## src/rtl/gpu_ib_pkg.sv

```systemverilog
// Shared types for the per-warp instruction buffer: the decoded-entry layout
// carried on the Decode -> I-buffer -> Issue path, warp count and ALU opcodes.
package gpu_ib_pkg;

  localparam int NUM_WARPS = 8;

  localparam logic [3:0] ALU_ADD = 4'h0;
  localparam logic [3:0] ALU_SUB = 4'h1;
  localparam logic [3:0] ALU_AND = 4'h2;
  localparam logic [3:0] ALU_OR  = 4'h3;
  localparam logic [3:0] ALU_XOR = 4'h4;
  localparam logic [3:0] ALU_SLL = 4'h5;
  localparam logic [3:0] ALU_SRL = 4'h6;
  localparam logic [3:0] ALU_SLT = 4'h7;
  localparam logic [3:0] ALU_MUL = 4'h8;

  typedef struct packed {
    logic [31:0] Inst;
    logic [4:0]  Src1;
    logic [4:0]  Src2;
    logic [4:0]  Dst;
    logic [15:0] Imme;
    logic        RegWrite;
    logic        MemWrite;
    logic        MemRead;
    logic        Exit;
    logic [3:0]  ALUop;
    logic        Shared_Globalbar;
    logic        Src1_Valid;
    logic        Src2_Valid;
    logic        Imme_Valid;
    logic        BEQ;
    logic        BLT;
  } ib_entry_t;

  localparam int ENTRY_W = $bits(ib_entry_t);

endpackage

```

## src/rtl/ibuf_warp_fifo.sv

```systemverilog
// In-order FIFO holding one warp's decoded instructions. The caller qualifies
// enq against the space rule; flush clears pointers and count immediately.
module ibuf_warp_fifo
  import gpu_ib_pkg::*;
#(
  parameter int DEPTH = 2
) (
  input  logic                     clk,
  input  logic                     rst,
  input  logic                     enq,
  input  ib_entry_t                enq_data,
  input  logic                     deq,
  input  logic                     flush,
  output ib_entry_t                head,
  output logic [$clog2(DEPTH):0]   count,
  output logic                     full,
  output logic                     empty
);

  localparam int PW = $clog2(DEPTH);
  localparam int CW = PW + 1;

  ib_entry_t         mem [DEPTH];
  logic [PW-1:0]     wr_ptr_q, wr_ptr_d;
  logic [PW-1:0]     rd_ptr_q, rd_ptr_d;
  logic [CW-1:0]     count_q,  count_d;
  logic              full_q,   full_d;
  logic              empty_q,  empty_d;
  logic              do_enq;
  logic              do_deq;

  assign do_enq = enq & ~flush;
  assign do_deq = deq & ~empty_q & ~flush;

  // NOTE: every always_comb output gets a default first so no path can infer a latch.
  always_comb begin
    wr_ptr_d = wr_ptr_q;
    rd_ptr_d = rd_ptr_q;
    count_d  = count_q;
    if (flush) begin
      wr_ptr_d = '0;
      rd_ptr_d = '0;
      count_d  = '0;
    end else begin
      if (do_enq) wr_ptr_d = wr_ptr_q + PW'(1);
      if (do_deq) rd_ptr_d = rd_ptr_q + PW'(1);
      count_d = count_q + CW'(do_enq) - CW'(do_deq);
    end
    full_d  = (count_d == CW'(DEPTH));
    empty_d = (count_d == '0);
  end

  // NOTE: sequential state uses non-blocking assignments so every flop samples pre-edge values.
  always_ff @(posedge clk) begin
    if (rst) begin
      wr_ptr_q <= '0;
      rd_ptr_q <= '0;
      count_q  <= '0;
      full_q   <= 1'b0;
      empty_q  <= 1'b1;
    end else begin
      wr_ptr_q <= wr_ptr_d;
      rd_ptr_q <= rd_ptr_d;
      count_q  <= count_d;
      full_q   <= full_d;
      empty_q  <= empty_d;
    end
  end

  // NOTE: payload storage has no reset; validity is tracked by count, so stale data is never issued.
  always_ff @(posedge clk) begin
    if (do_enq) mem[wr_ptr_q] <= enq_data;
  end

  assign head  = mem[rd_ptr_q];
  assign count = count_q;
  assign full  = full_q;
  assign empty = empty_q;

endmodule

```

## src/rtl/ibuffer_warp.sv

```systemverilog
// Per-warp instruction buffer: arbitrates the two decode lanes into eight warp
// FIFOs, muxes the granted warp's head to issue and tracks dropped enqueues.
module ibuffer_warp
  import gpu_ib_pkg::*;
#(
  parameter int DEPTH = 2
) (
  input  logic                 clk,
  input  logic                 rst,

  input  logic [NUM_WARPS-1:0] Valid_2_ID0_IB,
  input  logic [31:0]          Inst_ID0_IB,
  input  logic [4:0]           Src1_ID0_IB,
  input  logic [4:0]           Src2_ID0_IB,
  input  logic [4:0]           Dst_ID0_IB,
  input  logic [15:0]          Imme_ID0_IB,
  input  logic                 RegWrite_ID0_IB,
  input  logic                 MemWrite_ID0_IB,
  input  logic                 MemRead_ID0_IB,
  input  logic                 Exit_ID0_IB,
  input  logic [3:0]           ALUop_ID0_IB,
  input  logic                 Shared_Globalbar_ID0_IB,
  input  logic                 Src1_Valid_ID0_IB,
  input  logic                 Src2_Valid_ID0_IB,
  input  logic                 Imme_Valid_ID0_IB,
  input  logic                 BEQ_ID0_IB,
  input  logic                 BLT_ID0_IB,

  input  logic [NUM_WARPS-1:0] Valid_2_ID1_IB,
  input  logic [31:0]          Inst_ID1_IB,
  input  logic [4:0]           Src1_ID1_IB,
  input  logic [4:0]           Src2_ID1_IB,
  input  logic [4:0]           Dst_ID1_IB,
  input  logic [15:0]          Imme_ID1_IB,
  input  logic                 RegWrite_ID1_IB,
  input  logic                 MemWrite_ID1_IB,
  input  logic                 MemRead_ID1_IB,
  input  logic                 Exit_ID1_IB,
  input  logic [3:0]           ALUop_ID1_IB,
  input  logic                 Shared_Globalbar_ID1_IB,
  input  logic                 Src1_Valid_ID1_IB,
  input  logic                 Src2_Valid_ID1_IB,
  input  logic                 Imme_Valid_ID1_IB,
  input  logic                 BEQ_ID1_IB,
  input  logic                 BLT_ID1_IB,

  input  logic [NUM_WARPS-1:0] Flush_SIMT_IB,
  input  logic [NUM_WARPS-1:0] Grant_ISS_IB,

  output logic [NUM_WARPS-1:0] Ready_IB_ISS,
  output logic                 Issue_Valid_IB_ISS,
  output logic [31:0]          Inst_IB_ISS,
  output logic [4:0]           Src1_IB_ISS,
  output logic [4:0]           Src2_IB_ISS,
  output logic [4:0]           Dst_IB_ISS,
  output logic [15:0]          Imme_IB_ISS,
  output logic                 RegWrite_IB_ISS,
  output logic                 MemWrite_IB_ISS,
  output logic                 MemRead_IB_ISS,
  output logic                 Exit_IB_ISS,
  output logic [3:0]           ALUop_IB_ISS,
  output logic                 Shared_Globalbar_IB_ISS,
  output logic                 Src1_Valid_IB_ISS,
  output logic                 Src2_Valid_IB_ISS,
  output logic                 Imme_Valid_IB_ISS,
  output logic                 BEQ_IB_ISS,
  output logic                 BLT_IB_ISS,

  output logic [NUM_WARPS-1:0] Full_IB_PC,
  output logic                 Overflow_IB
);

  localparam int CW = $clog2(DEPTH) + 1;

  ib_entry_t             lane0, lane1;
  ib_entry_t             warp_enq_data [NUM_WARPS];
  ib_entry_t             warp_head     [NUM_WARPS];
  logic [CW-1:0]         warp_count    [NUM_WARPS];
  logic [NUM_WARPS-1:0]  warp_enq;
  logic [NUM_WARPS-1:0]  warp_deq;
  logic [NUM_WARPS-1:0]  warp_full;
  logic [NUM_WARPS-1:0]  warp_empty;
  logic [NUM_WARPS-1:0]  ready;
  logic                  drop_any;
  logic                  overflow_q, overflow_d;
  ib_entry_t             head_sel;

  assign lane0 = '{Inst: Inst_ID0_IB, Src1: Src1_ID0_IB, Src2: Src2_ID0_IB,
                   Dst: Dst_ID0_IB, Imme: Imme_ID0_IB, RegWrite: RegWrite_ID0_IB,
                   MemWrite: MemWrite_ID0_IB, MemRead: MemRead_ID0_IB,
                   Exit: Exit_ID0_IB, ALUop: ALUop_ID0_IB,
                   Shared_Globalbar: Shared_Globalbar_ID0_IB,
                   Src1_Valid: Src1_Valid_ID0_IB, Src2_Valid: Src2_Valid_ID0_IB,
                   Imme_Valid: Imme_Valid_ID0_IB, BEQ: BEQ_ID0_IB, BLT: BLT_ID0_IB};

  assign lane1 = '{Inst: Inst_ID1_IB, Src1: Src1_ID1_IB, Src2: Src2_ID1_IB,
                   Dst: Dst_ID1_IB, Imme: Imme_ID1_IB, RegWrite: RegWrite_ID1_IB,
                   MemWrite: MemWrite_ID1_IB, MemRead: MemRead_ID1_IB,
                   Exit: Exit_ID1_IB, ALUop: ALUop_ID1_IB,
                   Shared_Globalbar: Shared_Globalbar_ID1_IB,
                   Src1_Valid: Src1_Valid_ID1_IB, Src2_Valid: Src2_Valid_ID1_IB,
                   Imme_Valid: Imme_Valid_ID1_IB, BEQ: BEQ_ID1_IB, BLT: BLT_ID1_IB};

  assign ready    = ~warp_empty;
  assign warp_deq = Grant_ISS_IB & ready;

  // Lane arbitration and space check; a flushed warp discards silently.
  always_comb begin
    drop_any = 1'b0;
    for (int w = 0; w < NUM_WARPS; w++) begin
      warp_enq[w]      = 1'b0;
      warp_enq_data[w] = lane0;
      if (!Flush_SIMT_IB[w] && (Valid_2_ID0_IB[w] || Valid_2_ID1_IB[w])) begin
        warp_enq_data[w] = Valid_2_ID0_IB[w] ? lane0 : lane1;
        if ((warp_count[w] < CW'(DEPTH)) ||
            ((warp_count[w] == CW'(DEPTH)) && warp_deq[w])) begin
          warp_enq[w] = 1'b1;
        end else begin
          drop_any = 1'b1;
        end
        if (Valid_2_ID0_IB[w] && Valid_2_ID1_IB[w]) drop_any = 1'b1;
      end
    end
    overflow_d = overflow_q | drop_any;
  end

  always_ff @(posedge clk) begin
    if (rst) overflow_q <= 1'b0;
    else     overflow_q <= overflow_d;
  end

  for (genvar g = 0; g < NUM_WARPS; g++) begin : g_warp
    ibuf_warp_fifo #(.DEPTH(DEPTH)) u_fifo (
      .clk      (clk),
      .rst      (rst),
      .enq      (warp_enq[g]),
      .enq_data (warp_enq_data[g]),
      .deq      (warp_deq[g]),
      .flush    (Flush_SIMT_IB[g]),
      .head     (warp_head[g]),
      .count    (warp_count[g]),
      .full     (warp_full[g]),
      .empty    (warp_empty[g])
    );
  end

  // AND-OR grant mux: an ungranted or empty warp contributes zero.
  always_comb begin
    head_sel = '0;
    for (int w = 0; w < NUM_WARPS; w++) begin
      if (warp_deq[w]) head_sel = ib_entry_t'(head_sel | warp_head[w]);
    end
  end

  assign Ready_IB_ISS            = ready;
  assign Full_IB_PC              = warp_full;
  assign Overflow_IB             = overflow_q;
  assign Issue_Valid_IB_ISS      = |warp_deq;

  assign Inst_IB_ISS             = head_sel.Inst;
  assign Src1_IB_ISS             = head_sel.Src1;
  assign Src2_IB_ISS             = head_sel.Src2;
  assign Dst_IB_ISS              = head_sel.Dst;
  assign Imme_IB_ISS             = head_sel.Imme;
  assign RegWrite_IB_ISS         = head_sel.RegWrite;
  assign MemWrite_IB_ISS         = head_sel.MemWrite;
  assign MemRead_IB_ISS          = head_sel.MemRead;
  assign Exit_IB_ISS             = head_sel.Exit;
  assign ALUop_IB_ISS            = head_sel.ALUop;
  assign Shared_Globalbar_IB_ISS = head_sel.Shared_Globalbar;
  assign Src1_Valid_IB_ISS       = head_sel.Src1_Valid;
  assign Src2_Valid_IB_ISS       = head_sel.Src2_Valid;
  assign Imme_Valid_IB_ISS       = head_sel.Imme_Valid;
  assign BEQ_IB_ISS              = head_sel.BEQ;
  assign BLT_IB_ISS              = head_sel.BLT;

endmodule

```

## config.mk

```make
export PLATFORM = asap7
export DESIGN_NAME = ibuffer_warp
export DESIGN_NICKNAME = d
export VERILOG_FILES = /design/src/rtl/gpu_ib_pkg.sv /design/src/rtl/ibuf_warp_fifo.sv /design/src/rtl/ibuffer_warp.sv
export SDC_FILE = /design/constraint.sdc
export NUM_CORES = 2
export LEC_CHECK = 0
export ABC_AREA = 1
export BUFFER_PORTS_ARGS = -buffer_cell BUFx2_ASAP7_75t_R
export CAP_MARGIN = 20
export CORE_ASPECT_RATIO = 1.5
export CORE_UTILIZATION = 49
export CORNER = TC
export CTS_CLUSTER_SIZE = 10
export DETAILED_ROUTE_END_ITERATION = 6
export GPL_ROUTABILITY_DRIVEN = 0
export PLACE_DENSITY_LB_ADDON = 0.3
export SYNTH_ARGS = -nofsm -noshare
export SYNTH_HDL_FRONTEND = slang
export SYNTH_HIERARCHICAL = 1
export SYNTH_MINIMUM_KEEP_SIZE = 0
export SYNTH_SLANG_ARGS = --single-unit
```

## constraint.sdc

```tcl
# times in ps, capacitances in fF
create_clock -name clk -period 510 [get_ports clk]
set_clock_uncertainty 5 [all_clocks]
set_input_delay 76.5 -clock clk [delete_from_list [all_inputs] [get_ports clk]]
set_output_delay 76.5 -clock clk [all_outputs]
set_load 1 [all_outputs]
```

After elaboration in Yosys (flattened, before gate mapping)
Memory sizes are Yosys's and may differ from the RTL's. A register that Yosys moved wholly into a read port is not among the register bits.
Cells that the tools add are included.
Operators by class
  equality and inequality tests: 16
  $lt $le $gt $ge: 8
  bitwise logic cells: 50
  add/sub/neg operators: 32
  reduce and logical (&&, ||, !) cells: 65
  muxes and demuxes: 104
Operators with widths (number)
  77-bit 2-to-1 mux: 24
  77-bit OR: 7
  1-bit 2-to-1 mux: 72
  2-bit == test (second input constant): 16
  1-bit bitwise AND: 24
  1-bit logical AND: 24
  1-bit adder (second input constant): 16
  2-bit by 1-bit adder with 2-bit output: 8
  2-bit logical NOT: 8
  1-bit logical OR: 16
  2-bit less-than comparator (second input constant): 8
  2-bit 2-to-1 mux: 8
  1-bit inverter: 16
  2-bit OR reduction: 8
  2-bit by 1-bit subtractor with 2-bit output: 8
  8-bit bitwise AND: 1
  1-bit logical NOT: 8
  8-bit inverter: 1
  8-bit OR reduction: 1
  1-bit OR: 1
Storage, ports and cells
  memory bits (writable): 1232
  memories: 8
  word-level logic and storage cells: 324
  output and inout port bits: 95
  flip-flop bits (word level): 49
Memory list
  g_warp[0].u_fifo.mem: words 2, width 77, rd ports 1, clocked after Yosys merged registers in 1, wr ports 1, RTL line ibuf_warp_fifo.sv:23  | ib_entry_t mem [DEPTH];
  g_warp[1].u_fifo.mem: words 2, width 77, rd ports 1, clocked after Yosys merged registers in 1, wr ports 1, RTL line ibuf_warp_fifo.sv:23
  g_warp[2].u_fifo.mem: words 2, width 77, rd ports 1, clocked after Yosys merged registers in 1, wr ports 1, RTL line ibuf_warp_fifo.sv:23
  g_warp[3].u_fifo.mem: words 2, width 77, rd ports 1, clocked after Yosys merged registers in 1, wr ports 1, RTL line ibuf_warp_fifo.sv:23
  g_warp[4].u_fifo.mem: words 2, width 77, rd ports 1, clocked after Yosys merged registers in 1, wr ports 1, RTL line ibuf_warp_fifo.sv:23
  g_warp[5].u_fifo.mem: words 2, width 77, rd ports 1, clocked after Yosys merged registers in 1, wr ports 1, RTL line ibuf_warp_fifo.sv:23
  +2 memories

Logic depth before layout (Yosys ltp)
  word-level depth: 29
  depth in mapped cells: 13
  gate-level depth less buffers: 12

Hierarchy
The synthesis kept the hierarchy.
Modules (own cells, without submodules)
  ibuf_warp_fifo at g_warp[0].u_fifo ...: area an instance 99.786 sq um, instances 6, seq. area each 46.948 sq um, cells an instance 796
  ibuf_warp_fifo at g_warp[1].u_fifo ...: area an instance 99.465 sq um, instances 2, seq. area each 46.948 sq um, cells an instance 794
  ibuffer_warp: area an instance 193.695 sq um, instances 1, seq. area each 0.292 sq um, cells an instance 2112

Least setup slack after synthesis
No wires, ideal clock.
  path kind: input port to flip-flop
  start point: input port Grant_ISS_IB[5]
  end point: memory g_warp[5].u_fifo/mem[0][47] (netlist name)
  library setup time: 19.8 ps
  arrival: 330.0 ps
  stages: 11
  path slack: 155.2 ps
  path buffers: 2
  cells stage by stage: BUFx6f INVx2 NOR2x2 INVx3 OAI21x1 OA211x2 NAND2x2 NOR2x2 BUFx2 NOR2x1 AO21x1
Between the ends
  longest elaborated chain between the ends: 8
RTL lines
  from (decl): RTL line ibuffer_warp.sv:48  | input logic [NUM_WARPS-1:0] Grant_ISS_IB,
  8-bit bitwise AND: RTL line ibuffer_warp.sv:105  | assign warp_deq = Grant_ISS_IB & ready;
  1-bit logical AND: RTL line ibuffer_warp.sv:116  | ((warp_count[w] == CW'(DEPTH)) && warp_deq[w])) begin
  1-bit logical OR: RTL line ibuffer_warp.sv:115  | if ((warp_count[w] < CW'(DEPTH)) ||
  1-bit 2-to-1 mux: RTL line ibuffer_warp.sv:115
  1-bit 2-to-1 mux: RTL line ibuffer_warp.sv:113  | if (!Flush_SIMT_IB[w] && (Valid_2_ID0_IB[w] || Valid_2_ID1_IB[w])) begin
  via warp_enq[5]: RTL line ibuffer_warp.sv:79  | logic [NUM_WARPS-1:0] warp_enq;
  1-bit bitwise AND: RTL line ibuf_warp_fifo.sv:32  | assign do_enq = enq & ~flush;
  1-bit 2-to-1 mux: RTL line ibuf_warp_fifo.sv:72  | if (do_enq) mem[wr_ptr_q] <= enq_data;
  1-bit 2-to-1 mux (not written as such): RTL line ibuf_warp_fifo.sv:72
  to (decl): RTL line ibuf_warp_fifo.sv:23
The timed path passes the listed nets, and every way through them passes these cells.

==> flow_summary.yaml <==
die:
  die_w_um: 38.7
  core-area_um2: 2010
  start_util: 0.493
  die_area_um2: 2210
  rows: 203
  die_h_um: 57.1
  ios: 283
sta:
  relSlewSlack: 0.182
  fin_crit_ps: 517
  holdWs_ps: 15.8
  hold_viol_final: 0
  rsz0062_at_grt: "yes"
  setup_viol: 3
  timing.final.ws_setup_ps: -6.87
  maxSlewViolCount: 0
  tns_ps: -8.09
  max_freq_mhz: 1930
  tightestPinTransition_ps: 262
  period_share: 1.01
power:
  power_density_nw_per_um2: 10300
  p_int_w: 0.00840
  pwr-share-clk: 0.378
  total_power_w: 0.0113
  p_sw_frac: 0.255
  pwr-share-comb: 0.196
  power.switching_w: 0.00287
  p_leak_nw: 982
  peakVddDrop_mv: 4.21
  p_seq_frac: 0.426
synthesis:
  syn_area_per_cell_um2: 0.117
  seq_area_frac_synth: 0.379
  syn-num-nets: 8664
  synthCells: 8476
  yosys.cell_types.count: 30
  yosysWarningCount: 40
  ys_seq_elements: 1289
  synth_area_um2: 991
route:
  wl_per_cell_um: 3.15
  vias: 74800
  drt_wl_total_um: 29200
  drc: 0
  routed_via_density: 8.06
  drt_iter0_drc: 1659
  ant_nets: 0
  first_pass_iters: 6
clock_tree:
  cts_tree: "built"
  clock_path_buffers: 4
  cts_root_buf: "BUFx16f"
  cts_inserted_buffers: 154
  cts_htree_levels: 4
  cts_sinks: 1289
  clk_pin_slew_worst_paths_ps: 12
  clk_latency_ps: 119
setup_path:
  cp_common_cell: "BUFx12f"
  cp_num_buf_inv: 4
  r2r-start: "g_warp[4].u_fifo/empty$_SDFF_PP1_"
  worstSetupEndpointType: "output port"
  worstPathArrival_ps: 435
  crit_required_ps: 429
  startpoint_type: "register"
  worst_path_dominant_cell_family: "buffers and inverters"
  cp_max_fo: 6
  cpPeakStageDelay_ps: 72
  crit_type: "register to output port"
  slowest_stage: "DFFHQNx3"
  path_cells: "BUFx12f > BUFx12f > BUFx12f > AO21x1 > AND3x1 > AO21x1 > OR4x1 > BUFx3"
global_route:
  grt_pass1_vias: 65700
  grt_max_degree: 107
  grt_overflow_total: 0
  grt_usage: 0.151
  grt_first_pass_wirelength_um: 40300
layout:
  final_util: 0.545
  antenna_cells: 0
  syn2layout_area_growth_pct: 10.6
  drive_above_1_share: 0.123
  nNetsFinal: 8934
  fillCellCount: 10300
placement:
  place.detailed.hpwl_um: 19100
  dp_slack_ps: 62.0
  port_buffers: 282
hold_path:
  min-delay-path-class: "input port to register"
  min-delay-start: "Imme_ID1_IB[2]"
flow_run:
  cap_viol_max_count: 0
outcome:
  violations: "negative setup slack"
  outcome: "complete, but fails checks"
per-layer routing:
layer / up-vias / global-route usage / routed length [um]
M7: - / 0 / 0
M6: 0 / 0 / 1
M3: 5246 / 0.335 / 15100
M1: 28100 / - / -
M4: 634 / 0.0361 / 3590
M2: 40800 / 0.318 / 9350
M5: 4 / 0.0387 / 1110
area by class of cell:
cell class              count  area (um2)  area share
repair buffers            723        77.2      0.0704
inverters                 836        37.3      0.0340
clock buffers             175        67.3      0.0614
clock inverters             6        1.81     0.00165
flip-flops and latches   1289         376       0.343
well taps                 508        14.8      0.0135
multi-input cells        5742         522       0.476
cell usage after synthesis:
library cell | instances | area share
NOR2x1 | 2548 | 0.22
XOR2x2 | 2 | 0.00032
BUFx2 | 291 | 0.021
NAND2x1 | 70 | 0.0062
AO32x1 | 154 | 0.018
AND3x1 | 69 | 0.0061
INVx1 | 806 | 0.036
OR3x1 | 10 | 0.00088
OA21x2 | 4 | 0.00041
BUFx3 | 179 | 0.016
XNOR2x2 | 2 | 0.00032
OR4x1 | 70 | 0.0072
NOR3x1 | 9 | 0.0015
AOI21x1 | 37 | 0.0044
INVx3 | 1 | 0.000074
BUFx6f | 129 | 0.019
BUFx4f | 6 | 0.00071
AO22x1 | 50 | 0.0066
NAND2x2 | 16 | 0.0024
INVx2 | 29 | 0.0017
AO21x2 | 26 | 0.0027
AND2x2 | 14 | 0.0012
OA211x2 | 11 | 0.0013
NOR2x2 | 37 | 0.0054
AO21x1 | 2491 | 0.22
BUFx12f | 4 | 0.0011
AOI22x1 | 33 | 0.0049
DFFHQNx1 | 1289 | 0.38
OAI21x1 | 75 | 0.0088
NAND3x1 | 14 | 0.0023
layout by cell type, fill, tap and decap left out, types with 68 or more instances in the layout:
cell	netlist	final
AO21x1	2491	2491
OAI21x1	75	75
NAND2x1	70	68
AO32x1	154	154
BUFx24	0	141
DFFHQNx1	1289	1281
OR4x1	70	70
BUFx6f	129	122
BUFx3	179	175
BUFx2	291	360
NOR2x1	2548	2538
INVx1	806	794
AND3x1	69	69
registers in the layout, summed over array words and instances, names as in the netlist, named ones only:
name,cells
g_warp.u_fifo/full,8
g_warp.u_fifo/mem,1232
g_warp.u_fifo/empty,8
g_warp.u_fifo/count,16
g_warp.u_fifo/wr_ptr_q,8
Overflow_IB,1
g_warp.u_fifo/rd_ptr_q,8
cell families (layout without fill, tap and decap cells):
group / after synthesis / in the layout / synth area share
AOI/OAI and AO/OA: 2881 / 2881 / 0.267
xor gates and xnor gates: 4 / 4 / 0.000647
buffers and inverters: 1445 / 1740 / 0.0953
and+or+nand+nor: 2857 / 2857 / 0.258
DFF: 1289 / 1289 / 0.379
path summary, 6_finish.rpt:
kind / to / slack, ps / cells after the start
max reg2reg: g_warp[4].u_fifo/mem[0][31]$_DFFE_PP_ / 93 / 10
min: g_warp[3].u_fifo/mem[0][16]$_DFFE_PP_ / 16 / 3
min reg2reg: register / 50 / 1
max: Inst_IB_ISS[13] / -7 / 8
tightest hold or removal path, cell delays in order:
cell and delay, ps:
BUFx2 25, AO21x1 28, AO21x1 20
stage by stage:
step / instances / area [um2]
after detailed placement: 8941 / 1000
after global routing: 9279 / 1100
after CTS: 9248 / 1090
after global placement: 8941 / 1000
final: 9279 / 1100
after floorplan: 8476 / 991
power by group through the flow:
stage               Sequential, W  Clock (W)  Combinational (W)
global route              0.00484    0.00437            0.00230
global placement          0.00486          0            0.00213
detailed placement        0.00487          0            0.00216
finish                    0.00481    0.00426            0.00221
CTS                       0.00480    0.00426            0.00219
floorplan                 0.00482          0            0.00189
repair_timing:
action	CTS	global route
hold buffers	78	0
pin swaps	27	30
gates resized for setup	125	70
endpoints found under the hold margin	819	0
endpoints found under the setup margin	78	49
gates cloned	7	15
setup buffers	42	17
(Power assumes the default switching activity.)
